--- src/rtl/python_stream_decoder.sv ---
// python_stream_decoder
//   Decodes the PYTHON sensor data/sync word stream into a pixel-word stream
//   for the corner-detector pipeline. Training, black-calibration, CRC and
//   inter-frame words are stripped. Line length, row count and sync order
//   are checked, and violations are reported as sticky error flags.
//
// Ports
//   c          clock, all logic on posedge
//   rst        synchronous active-high reset
//   data       32-bit sensor word (4 pixels, byte 0 = leftmost)
//   sync       8-bit sync code qualifying data on the same cycle
//   err_clr    clears the sticky error flags
//   pix_data   registered pixel word (holds its value on dropped words)
//   pix_valid  pix_data carries a pixel word this cycle
//   pix_sof    first word of a frame
//   pix_eol    last word of a line
//   pix_eof    last word of a frame (always together with pix_eol)
//   row_idx    0-based row of the current pix_data word
//   frame_cnt  number of frames whose FE tail word was accepted
//   err_len    sticky: a line did not contain WPL words
//   err_rows   sticky: a frame did not contain ROWS rows
//   err_seq    sticky: sync code not legal in the current state
module python_stream_decoder #(
  parameter int COLS = 16,
  parameter int ROWS = 8
) (
  input  logic        c,
  input  logic        rst,
  input  logic [31:0] data,
  input  logic [7:0]  sync,
  input  logic        err_clr,
  output logic [31:0] pix_data,
  output logic        pix_valid,
  output logic        pix_sof,
  output logic        pix_eol,
  output logic        pix_eof,
  output logic [15:0] row_idx,
  output logic [31:0] frame_cnt,
  output logic        err_len,
  output logic        err_rows,
  output logic        err_seq
);

  // Sensor sync code values, shared with the sensor interface definitions.
  localparam logic [7:0] SC_FS = 8'hAA;
  localparam logic [7:0] SC_FE = 8'hCA;
  localparam logic [7:0] SC_LS = 8'h2A;
  localparam logic [7:0] SC_LE = 8'h4A;
  localparam logic [7:0] SC_IM = 8'h0A;
  localparam logic [7:0] SC_BL = 8'h1A;
  localparam logic [7:0] SC_WN = 8'h01;
  localparam logic [7:0] SC_CS = 8'h55;
  localparam logic [7:0] SC_TR = 8'hE9;

  // One extra bit so that wcnt+1 / row+1 never wrap before the compare.
  localparam logic [16:0] WPL_W  = 17'(COLS / 4);
  localparam logic [16:0] ROWS_W = 17'(ROWS);

  typedef enum logic [2:0] {
    IDLE   = 3'd0,
    LINE   = 3'd1,
    TAIL_L = 3'd2,
    TAIL_F = 3'd3,
    GAP    = 3'd4
  } state_t;

  // Input capture stage: a word is accepted here and decoded one edge later.
  logic        in_vld_q, in_vld_d;
  logic [31:0] in_data_q, in_data_d;
  logic [7:0]  in_sync_q, in_sync_d;

  state_t      state_q, state_d;
  logic [15:0] wcnt_q, wcnt_d;
  logic [15:0] row_q, row_d;
  logic [31:0] pix_data_q, pix_data_d;
  logic        pix_valid_q, pix_valid_d;
  logic        pix_sof_q, pix_sof_d;
  logic        pix_eol_q, pix_eol_d;
  logic        pix_eof_q, pix_eof_d;
  logic [31:0] frame_cnt_q, frame_cnt_d;
  logic        err_len_q, err_len_d;
  logic        err_rows_q, err_rows_d;
  logic        err_seq_q, err_seq_d;

  logic        set_len, set_rows, set_seq;
  logic        emit;
  logic [15:0] wcnt_inc;
  logic        len_ok, rows_ok;

  // Saturating word count: an over-long line is still flagged at its tail.
  assign wcnt_inc = (wcnt_q == 16'hFFFF) ? wcnt_q : wcnt_q + 16'd1;
  // The tail word itself is the one not yet counted.
  assign len_ok   = (({1'b0, wcnt_q} + 17'd1) == WPL_W);
  assign rows_ok  = (({1'b0, row_q} + 17'd1) == ROWS_W);

  always_comb begin
    in_vld_d    = 1'b1;
    in_data_d   = data;
    in_sync_d   = sync;
    state_d     = state_q;
    wcnt_d      = wcnt_q;
    row_d       = row_q;
    frame_cnt_d = frame_cnt_q;
    pix_sof_d   = 1'b0;
    pix_eol_d   = 1'b0;
    pix_eof_d   = 1'b0;
    set_len     = 1'b0;
    set_rows    = 1'b0;
    set_seq     = 1'b0;
    emit        = 1'b0;

    if (in_vld_q) begin
      case (state_q)
        IDLE: begin
          // Everything outside a frame (black rows, stray LS/LE, TR) is dropped silently.
          if (in_sync_q == SC_FS) begin
            emit      = 1'b1;
            pix_sof_d = 1'b1;
            row_d     = 16'd0;
            wcnt_d    = 16'd1;
            state_d   = LINE;
          end
        end
        LINE: begin
          case (in_sync_q)
            SC_WN, SC_IM: begin
              emit   = 1'b1;
              wcnt_d = wcnt_inc;
            end
            SC_LE: begin
              emit    = 1'b1;
              wcnt_d  = wcnt_inc;
              state_d = TAIL_L;
            end
            SC_FE: begin
              emit    = 1'b1;
              wcnt_d  = wcnt_inc;
              state_d = TAIL_F;
            end
            SC_FS, SC_LS, SC_BL, SC_CS, SC_TR: begin
              set_seq = 1'b1;
              state_d = IDLE;
            end
            default: begin
              set_seq = 1'b1;
              state_d = IDLE;
            end
          endcase
        end
        TAIL_L: begin
          if (in_sync_q == SC_WN) begin
            emit      = 1'b1;
            pix_eol_d = 1'b1;
            set_len   = !len_ok;
            state_d   = GAP;
          end else begin
            set_seq = 1'b1;
            state_d = IDLE;
          end
        end
        TAIL_F: begin
          if (in_sync_q == SC_WN) begin
            emit        = 1'b1;
            pix_eol_d   = 1'b1;
            pix_eof_d   = 1'b1;
            set_len     = !len_ok;
            set_rows    = !rows_ok;
            frame_cnt_d = frame_cnt_q + 32'd1;
            state_d     = IDLE;
          end else begin
            set_seq = 1'b1;
            state_d = IDLE;
          end
        end
        GAP: begin
          case (in_sync_q)
            SC_CS, SC_TR: state_d = GAP;
            SC_LS: begin
              emit    = 1'b1;
              row_d   = row_q + 16'd1;
              wcnt_d  = 16'd1;
              state_d = LINE;
            end
            SC_FS: begin
              // Frame ended without FE: flag it, then start the new frame.
              set_rows  = 1'b1;
              set_seq   = 1'b1;
              emit      = 1'b1;
              pix_sof_d = 1'b1;
              row_d     = 16'd0;
              wcnt_d    = 16'd1;
              state_d   = LINE;
            end
            default: begin
              set_seq = 1'b1;
              state_d = IDLE;
            end
          endcase
        end
        default: state_d = IDLE;
      endcase
    end

    pix_valid_d = emit;
    pix_data_d  = emit ? in_data_q : pix_data_q;
    // A new error on the same edge as err_clr wins.
    err_len_d   = set_len  | (err_len_q  & ~err_clr);
    err_rows_d  = set_rows | (err_rows_q & ~err_clr);
    err_seq_d   = set_seq  | (err_seq_q  & ~err_clr);
  end

  always_ff @(posedge c) begin
    if (rst) begin
      in_vld_q    <= 1'b0;
      in_data_q   <= 32'd0;
      in_sync_q   <= 8'd0;
      state_q     <= IDLE;
      wcnt_q      <= 16'd0;
      row_q       <= 16'd0;
      pix_data_q  <= 32'd0;
      pix_valid_q <= 1'b0;
      pix_sof_q   <= 1'b0;
      pix_eol_q   <= 1'b0;
      pix_eof_q   <= 1'b0;
      frame_cnt_q <= 32'd0;
      err_len_q   <= 1'b0;
      err_rows_q  <= 1'b0;
      err_seq_q   <= 1'b0;
    end else begin
      in_vld_q    <= in_vld_d;
      in_data_q   <= in_data_d;
      in_sync_q   <= in_sync_d;
      state_q     <= state_d;
      wcnt_q      <= wcnt_d;
      row_q       <= row_d;
      pix_data_q  <= pix_data_d;
      pix_valid_q <= pix_valid_d;
      pix_sof_q   <= pix_sof_d;
      pix_eol_q   <= pix_eol_d;
      pix_eof_q   <= pix_eof_d;
      frame_cnt_q <= frame_cnt_d;
      err_len_q   <= err_len_d;
      err_rows_q  <= err_rows_d;
      err_seq_q   <= err_seq_d;
    end
  end

  assign pix_data  = pix_data_q;
  assign pix_valid = pix_valid_q;
  assign pix_sof   = pix_sof_q;
  assign pix_eol   = pix_eol_q;
  assign pix_eof   = pix_eof_q;
  assign row_idx   = row_q;
  assign frame_cnt = frame_cnt_q;
  assign err_len   = err_len_q;
  assign err_rows  = err_rows_q;
  assign err_seq   = err_seq_q;

endmodule

--- config.mk ---
export PLATFORM = ihp-sg13g2
export DESIGN_NAME = python_stream_decoder
export DESIGN_NICKNAME = d
export VERILOG_FILES = /design/src/rtl/python_stream_decoder.sv
export SDC_FILE = /design/constraint.sdc
export NUM_CORES = 1
export LEC_CHECK = 0
export ABC_AREA = 1
export CORE_MARGIN = 18
export CORE_UTILIZATION = 40
export DETAILED_ROUTE_END_ITERATION = 10
export DONT_BUFFER_PORTS = 1
export GPL_TIMING_DRIVEN = 0
export PLACE_DENSITY_LB_ADDON = 0.2
export SLEW_MARGIN = 30
export SYNTH_ARGS = -nofsm -noshare
export SYNTH_HDL_FRONTEND = slang
export SYNTH_SLANG_ARGS = --single-unit
--- constraint.sdc ---
create_clock -name c -period 2.03 [get_ports c]
set_clock_uncertainty 0.1 [all_clocks]
set_input_delay 0.3045 -clock c [delete_from_list [all_inputs] [get_ports c]]
set_output_delay 0.3045 -clock c [all_outputs]
set_load 0.1 [all_outputs]
==> impl_results.md, run 1 <==
- Die Width: 209.7 µm
- Max-fanout violation count: 1
- Compound-gate portion of the synthesized area: 10.83%
- Largest net degree at the start of global routing: 17
- Die Span Y: 209.7 µm
- Max Clk Rate: 0.4959 GHz
- Nets@finish: 1,114
- Hold_ws: 0.03581 ns
- Root buffer cell: buf_8
- CP bufs+invs: 0
- N_taps: 0
- I/O pin count: 130
- Worst path max stage delay: 0.34 ns
- Synth cell types: 32
- Max H-tree Level: 5
- Critical path cell sequence: nor2b_2 -> nand2_2 -> nor2b_2 -> nand2_2 -> nor2b_2 -> nand2_2 -> nor2b_2 -> nand3_1 -> nand3b_1 -> nor2_2 -> nand2_2 -> xor2_1 -> nand2b_1 -> a21oi_1
- Final Max Tran Viols: 0
- Number of global-route vias before repair: 5,367
- Clock network latency to the later pin of the worst-skew pair: 0.37 ns
- Rel. slew slack: 79.41%
- RePlAce Congestion: 0.5163
- XOR/XNOR share of the synthesized area: 1.925%
- Status: finished with violations
- CTS Buf Count: 49
- Max Root-Sink Buffers: 3
- Cell count after synthesis: 727
- Sequential element share of the synthesized area: 59.69%
- Synthesized area per cell: 16.59 µm²
- CTS tree: built
- Hpwl dp: 18,290 µm
- RSZ-0062 raised after global routing: yes
- Tot GR Track Use: 7.623%
- Pre-CTS WS: -0.4105 ns
- Dpl cells: 901
- Wire length per cell: 23.28 µm
- Sw power: 1.239 mW
- Share of layout cells above drive strength 1: 17.08%
- Worst-Margin Slew: 0.5162 ns
- DR DRC count: 0
- Min Tclk post-route: 2.016 ns
- First-pass DRT Iterations: 4
- Crit Path Max Fanout: 3
- Total Wirelength: 25,220 µm
- IO Port Bufs: 0
- Endpoints failing setup: 0
- Vias after detailed routing: 5,506
- Starting density of the core: 40.93%
- Ys Warns: 1
- Initial antenna violation count: 0
- Clock Power Share: 43.5%
- Mux cell area share after synthesis: 0%
- Max cap viols: 0
- Worst path top cell family by delay: simple AND/OR/NAND/NOR gates
- Area delta synth->final: 37.86%
- Worst Path Arrival: 2.15 ns
- Diodes inserted: 0
- Non-filler cells in the finished layout: 1,083
- Slowest CP cell: dfrbpq_2
- WS Path Type: flip-flop to flip-flop
- Grt total ovfl: 0
- HP Class: primary input to flip-flop
- First-pass GRT wire length: 37,840 µm
- Simple-Gate Fraction of Synth Area: 21.01%
- Pleak: 904.0 nW
- Setup_tns: 0 ns
- Leading cell types in the layout, fill and taps excluded: 147 x tiehi, 116 x dfrbpq_1, 114 x buf_1
- Fin. Hold Viols: 0
- Commonest non-fill, non-tap cell in the layout: tiehi
- Final std cell area, no fill: 16,630 µm²
- Largest family of logic cells by synthesized area: simple AND/OR/NAND/NOR gates
- Placed Area: 13,380 µm²
- Sw frac: 15.97%
- Worst-path clk slew: 0.03 ns
- Flop pwr share: 52.4%
- Worst Setup Slack, final: 0.01364 ns
- FP Rows: 45
- VDD IR max: 0.005794 V
- Failing checks: fanout limit
- Routed Antenna Nets: 0
- Cell Pwr Density: 466.6 nW/µm²
- Combinational fraction of design power: 4.1%
- Period utilisation layout: 99.33%
- Seq cells post-synth: 147
- Worst setup EP type: flip-flop
- Sink Count: 147
- Post-synthesis cell area: 12,060 µm²
- Crit path required time: 2.16 ns
- Worst Setup Start Kind: flip-flop
- Total die area: 43,960 µm²
- Core area: 29,470 µm²
- Vias per inst: 5.084
- Power Internal: 6.520 mW
- DR iter-0 viols: 266
what timing repair did:
| item | CTS | global route |
|---|---|---|
| endpoints found under the hold margin | 40 | 0 |
| hold buffers | 40 | 0 |
| gates resized for setup | 35 | 67 |
| pin swaps | 21 | 38 |
| endpoints found under the setup margin | 68 | 69 |
| setup buffers | 33 | 52 |
cell type report:
cell class              count  area [µm²]
clock buffers              50        1511
clock inverters            13       70.76
flip-flops and latches    147        7258
multi-input cells         448        4282
tie cells                 147        1067
fillers                  1614       12840
plain buffers              27       217.7
inverters                 102       607.8
repair buffers            149        1617
stage by stage:
stage          power, mW  utilization [%]
2_1_floorplan      4.252                -
3_3_place_gp       4.299            44.71
3_5_place_dp       4.318            45.40
4_1_cts            7.763            54.20
5_1_grt            8.002            56.42
6_report           7.759            56.42
cell usage after synthesis:
library cell	count	area (µm²)
nand3_1	18	163.3
nor2b_2	3	38.10
buf_1	27	196.0
inv_1	100	544.3
a21oi_1	80	725.8
nor3_2	3	48.99
tiehi	1	7.258
a221oi_1	1	14.52
xor2_1	4	58.06
nor4_1	7	76.20
nor2_1	63	457.2
nor3_1	34	308.4
a21o_1	2	25.40
xnor2_1	12	174.2
nor2b_1	51	462.7
and2_1	10	90.72
dfrbpq_1	147	7201
buf_2	1	9.072
and3_1	3	38.10
inv_4	1	10.89
a22oi_1	3	32.55
nand2_1	58	420.9
and4_1	1	14.52
nand2b_2	1	14.52
nand2_2	5	54.43
nor2_2	9	97.98
inv_2	1	7.258
nand4_1	13	141.5
nand2b_1	9	81.65
nand3b_1	2	25.40
o21ai_1	56	508.0
buf_4	1	14.52
power groups by stage:
stage,clock (mW),combinational [mW],sequential (mW)
2_1_floorplan,0,0.165,4.09
3_3_place_gp,0,0.207,4.09
3_5_place_dp,0,0.223,4.09
4_1_cts,3.42,0.275,4.06
5_1_grt,3.57,0.360,4.07
6_report,3.37,0.320,4.06
worst register-to-register path, stage delays in order, from the launching register on:
cell	delay [ns]
dfrbpq_2	0.34
nor2b_2	0.19
nand2_2	0.06
nor2b_2	0.09
nand2_2	0.09
nor2b_2	0.10
nand2_2	0.07
nor2b_2	0.09
nand3_1	0.10
nand3b_1	0.19
nor2_2	0.12
nand2_2	0.06
xor2_1	0.13
nand2b_1	0.12
a21oi_1	0.06
final timing paths:
kind                                              start                  endpoint  slack (ns)  depth (start not counted)
worst max-delay path            row_idx[2]$_SDFFE_PP0P_  row_idx[15]$_SDFFE_PP0P_        0.01                         14
worst min-delay path                            err_clr        err_seq$_SDFF_PP0_        0.04                          3
worst max register to register  row_idx[2]$_SDFFE_PP0P_  row_idx[15]$_SDFFE_PP0P_        0.01                         14
worst min register to register  wcnt_q[13]$_SDFFE_PP0P_   wcnt_q[13]$_SDFFE_PP0P_        0.21                          2
registers in the layout (all words and copies together), names as in the netlist:
name	flops
row_idx	16
pix_eol	1
pix_valid	1
pix_eof	1
pix_data	32
in_vld_q	1
pix_sof	1
in_data_q	32
wcnt_q	16
err_rows	1
state_q	3
err_len	1
frame_cnt	32
in_sync_q	8
err_seq	1
kinds of logic after synthesis:
family                    count (synthesis)
AOI/OAI and AO/OA                       142
xor gates and xnor gates                 16
and+or+nand+nor                         290
other                                     1
buffers and inverters                   131
DFF                                     147
routing by layer:
metal | vias to the layer above | GRT usage [%] | wire (µm)
Metal1 | 3033 | - | -
Metal4 | 0 | 0 | 655
Metal3 | 83 | 11.76 | 10350
Metal5 | - | 0 | 0
Metal2 | 2390 | 19.62 | 14210
Power figures use the tool's default switching activity.
==> inputs of run 2 (changes only) <==
CORE_ASPECT_RATIO = 2   (was default)
==> run 2 against run 1 <==
  * The flow finishes with violations (fanout limit, setup timing)
  * Global-route usage rose by 0.54 points
  * Wire length rose by 5.8%
  * Fmax fell by 1.9%
  * Clock power rose by 1%
  * Final cell count rose by 0.74%
  * Combinational power barely moved
  * Sequential share of layout area fell by 0.15 points
  * Non-clock buffer count rose by 8
  * Power rose by 0.42%
  * First-iteration DRC count rose by 29%
  * Via count rose by 3.1%
  * Sequential power barely moved
  * Largest cell class unchanged
==> impl_results.md, run 2 (synthesis results as in run 1) <==
- Status: finished with violations
- Failing checks: fanout limit, setup timing
- Total die area: 44,720 µm² (+1.7%)
- Die Span Y: 281.6 µm (+34%)
- Commonest non-fill, non-tap cell in the layout: tiehi
- Clock Power Share: 43.7% (+0.2 points)
- Combinational fraction of design power: 4.1% (about the same)
- Hpwl dp: 19,110 µm (+4.5%)
- Hold Path Depth: 2 (-1)
- Worst-path clk slew: 0.03 ns (about the same)
- Sink Count: 147 (unchanged)
- Starting density of the core: 40.74% (-0.19 points)
- Wire length per cell: 24.44 µm (+5.0%)
- Initial antenna violation count: 0 (unchanged)
- Worst-Margin Slew: 0.5105 ns (-0.005650 ns)
- Total Wirelength: 26,670 µm (+5.8%)
- Reg area: 7259 µm² (about the same)
- I/O pin count: 130 (unchanged)
- Rel. slew slack: 79.64% (+0.23 points)
- Max cap viols: 0 (unchanged)
- Fillers: 1,617 (+0.19%)
- FF-to-FF Start: row_idx[0]$_SDFFE_PP0P_
- Worst Path Arrival: 2.19 ns (+0.04 ns)
- Area of the multi-input gates: 4284 µm² (about the same)
- Max H-tree Level: 5 (unchanged)
- Worst setup EP type: flip-flop
- CTS Buf Count: 49 (unchanged)
- Pre-CTS WS: -0.3937 ns (+0.01675 ns)
- DR DRC count: 0 (unchanged)
- Hold_ws: 0.05541 ns (+0.01960 ns)
- Crit path from: row_idx[0]$_SDFFE_PP0P_
- HP Class: primary input to flip-flop
- Die Width: 158.8 µm (-24%)
- Vias after detailed routing: 5,676 (+3.1%)
- Area delta synth->final: 38.37%
- Root buffer cell: buf_8
- Number of global-route vias before repair: 5,610 (+4.5%)
- Max-fanout violation count: 1 (unchanged)
- Worst Setup Slack, final: -0.02561 ns (-0.03926 ns)
- Pleak: 906.6 nW (+0.29%)
- Setup_tns: -0.05611 ns (-0.05611 ns)
- Clock network latency to the later pin of the worst-skew pair: 0.37 ns (about the same)
- Crit Path Max Fanout: 4 (+1)
- Routed Antenna Nets: 0 (unchanged)
- Fin. Hold Viols: 0 (unchanged)
- Power Internal: 6.514 mW (about the same)
- Setup crit end: row_idx[15]$_SDFFE_PP0P_
- First-pass DRT Iterations: 4 (unchanged)
- RePlAce Congestion: 0.5068 (-1.8%)
- Diodes inserted: 0 (unchanged)
- VDD IR max: 0.008529 V (+47%)
- Sw power: 1.278 mW (+3.1%)
- Worst r2r dst: row_idx[15]$_SDFFE_PP0P_
- WS Path Type: flip-flop to flip-flop
- Flop pwr share: 52.2% (-0.2 points)
- DR iter-0 viols: 343 (+29%)
- Share of layout cells above drive strength 1: 17.23% (+0.15 points)
- Tot GR Track Use: 8.161% (+0.54 points)
- Crit path required time: 2.17 ns (about the same)
- Largest net degree at the start of global routing: 17 (unchanged)
- Worst Setup Start Kind: flip-flop
- N_taps: 0 (unchanged)
- First-pass GRT wire length: 41,040 µm (+8.5%)
- Reg2Reg Depth: 15 (+1)
- Vias per inst: 5.203 (+2.3%)
- IO Port Bufs: 0 (unchanged)
- Final Max Tran Viols: 0 (unchanged)
- Core area: 29,610 µm² (+0.46%)
- Grt total ovfl: 0 (unchanged)
- CTS tree: built
- Cell Pwr Density: 466.8 nW/µm² (about the same)
- RSZ-0062 raised after global routing: yes
- Period utilisation layout: 101.3% (+1.9 points)
- Nets@finish: 1,122 (+0.72%)
- FP Rows: 64 (+42%)
- Endpoints failing setup: 3 (+3)
- Sw frac: 16.40% (+0.43 points)
- Max Clk Rate: 0.4865 GHz (-1.9%)
- Flop2flop setup slack: -0.03 ns (-0.04 ns)
- Leading cell types in the layout, fill and taps excluded: 147 x tiehi, 117 x buf_1, 115 x dfrbpq_1
- Max Root-Sink Buffers: 3 (unchanged)
- Min Tclk post-route: 2.056 ns (+0.03926 ns)
run 2: cell type report:
type | instances | share of cell area [%]
tie cells | 147 | 6.391
clock buffers | 50 | 9.054
clock inverters | 13 | 0.4239
multi-input cells | 448 | 25.66
repair buffers | 156 | 9.935
inverters | 102 | 3.620
flip-flops and latches | 147 | 43.49
plain buffers | 28 | 1.424
run 2: critical path: stages (launching register included):
cell	delay, ns
dfrbpq_2	0.34
nand2_2	0.11
nor2b_2	0.08
nand2_2	0.06
nor2b_2	0.08
nand2_2	0.08
nor2b_2	0.10
nand2_2	0.07
nor2b_2	0.09
nand3_1	0.10
nand3b_1	0.20
nor2_2	0.12
nand2_2	0.06
xor2_1	0.13
nand2b_1	0.12
a21oi_1	0.07
run 2: power by group through the flow:
stage,Combinational [mW],Clock [mW],Sequential [mW]
CTS,0.285,3.46,4.06
finish,0.317,3.41,4.07
floorplan,0.165,0,4.09
global placement,0.209,0,4.09
detailed placement,0.227,0,4.10
global route,0.354,3.61,4.07
run 2: through the flow:
stage	utilization, %	instance area, µm²	cells	power, mW
finish	56.37	16690	1091	7.792
global route	56.37	16690	1091	8.030
CTS	55.17	16340	1081	7.809
detailed placement	45.19	13380	901	4.323
global placement	44.50	13180	873	4.304
floorplan	-	13180	873	4.252
run 2: routing by layer:
| metal | wire, µm | global-route usage, % | part of all wire (%) | vias up |
|---|---|---|---|---|
| Metal1 | - | - | - | 3050 |
| Metal2 | 15440 | 23.02 | 58 | 2491 |
| Metal3 | 10350 | 11.08 | 39 | 135 |
| Metal4 | 871 | 0 | 3.3 | 0 |
| Metal5 | 0 | 0 | 0 | - |
run 2: timing repair:
| action | 4_1_cts | 5_1_grt |
|---|---|---|
| gates cloned | 0 | 0 |
| hold buffers | 41 | 0 |
| pin swaps | 24 | 37 |
| hold endpoints to repair | 42 | 0 |
| setup buffers | 77 | 30 |
| setup endpoints to repair | 69 | 73 |
| gates resized for setup | 40 | 63 |
run 2: how the worst min path moves through the flow:
| stage | slack, ns | from | end |
|---|---|---|---|
| floorplan | 0.18 | wcnt_q[13]$_SDFFE_PP0P_ | wcnt_q[13]$_SDFFE_PP0P_ |
| finish | 0.06 | rst | pix_sof$_SDFF_PP0_ |
| global route | 0.04 | rst | pix_sof$_SDFF_PP0_ |
| detailed placement | 0.20 | in_data_q[16]$_SDFF_PP0_ | pix_data[16]$_SDFFE_PP0P_ |
| global placement | 0.19 | wcnt_q[13]$_SDFFE_PP0P_ | wcnt_q[13]$_SDFFE_PP0P_ |
| CTS | 0.04 | rst | pix_sof$_SDFF_PP0_ |
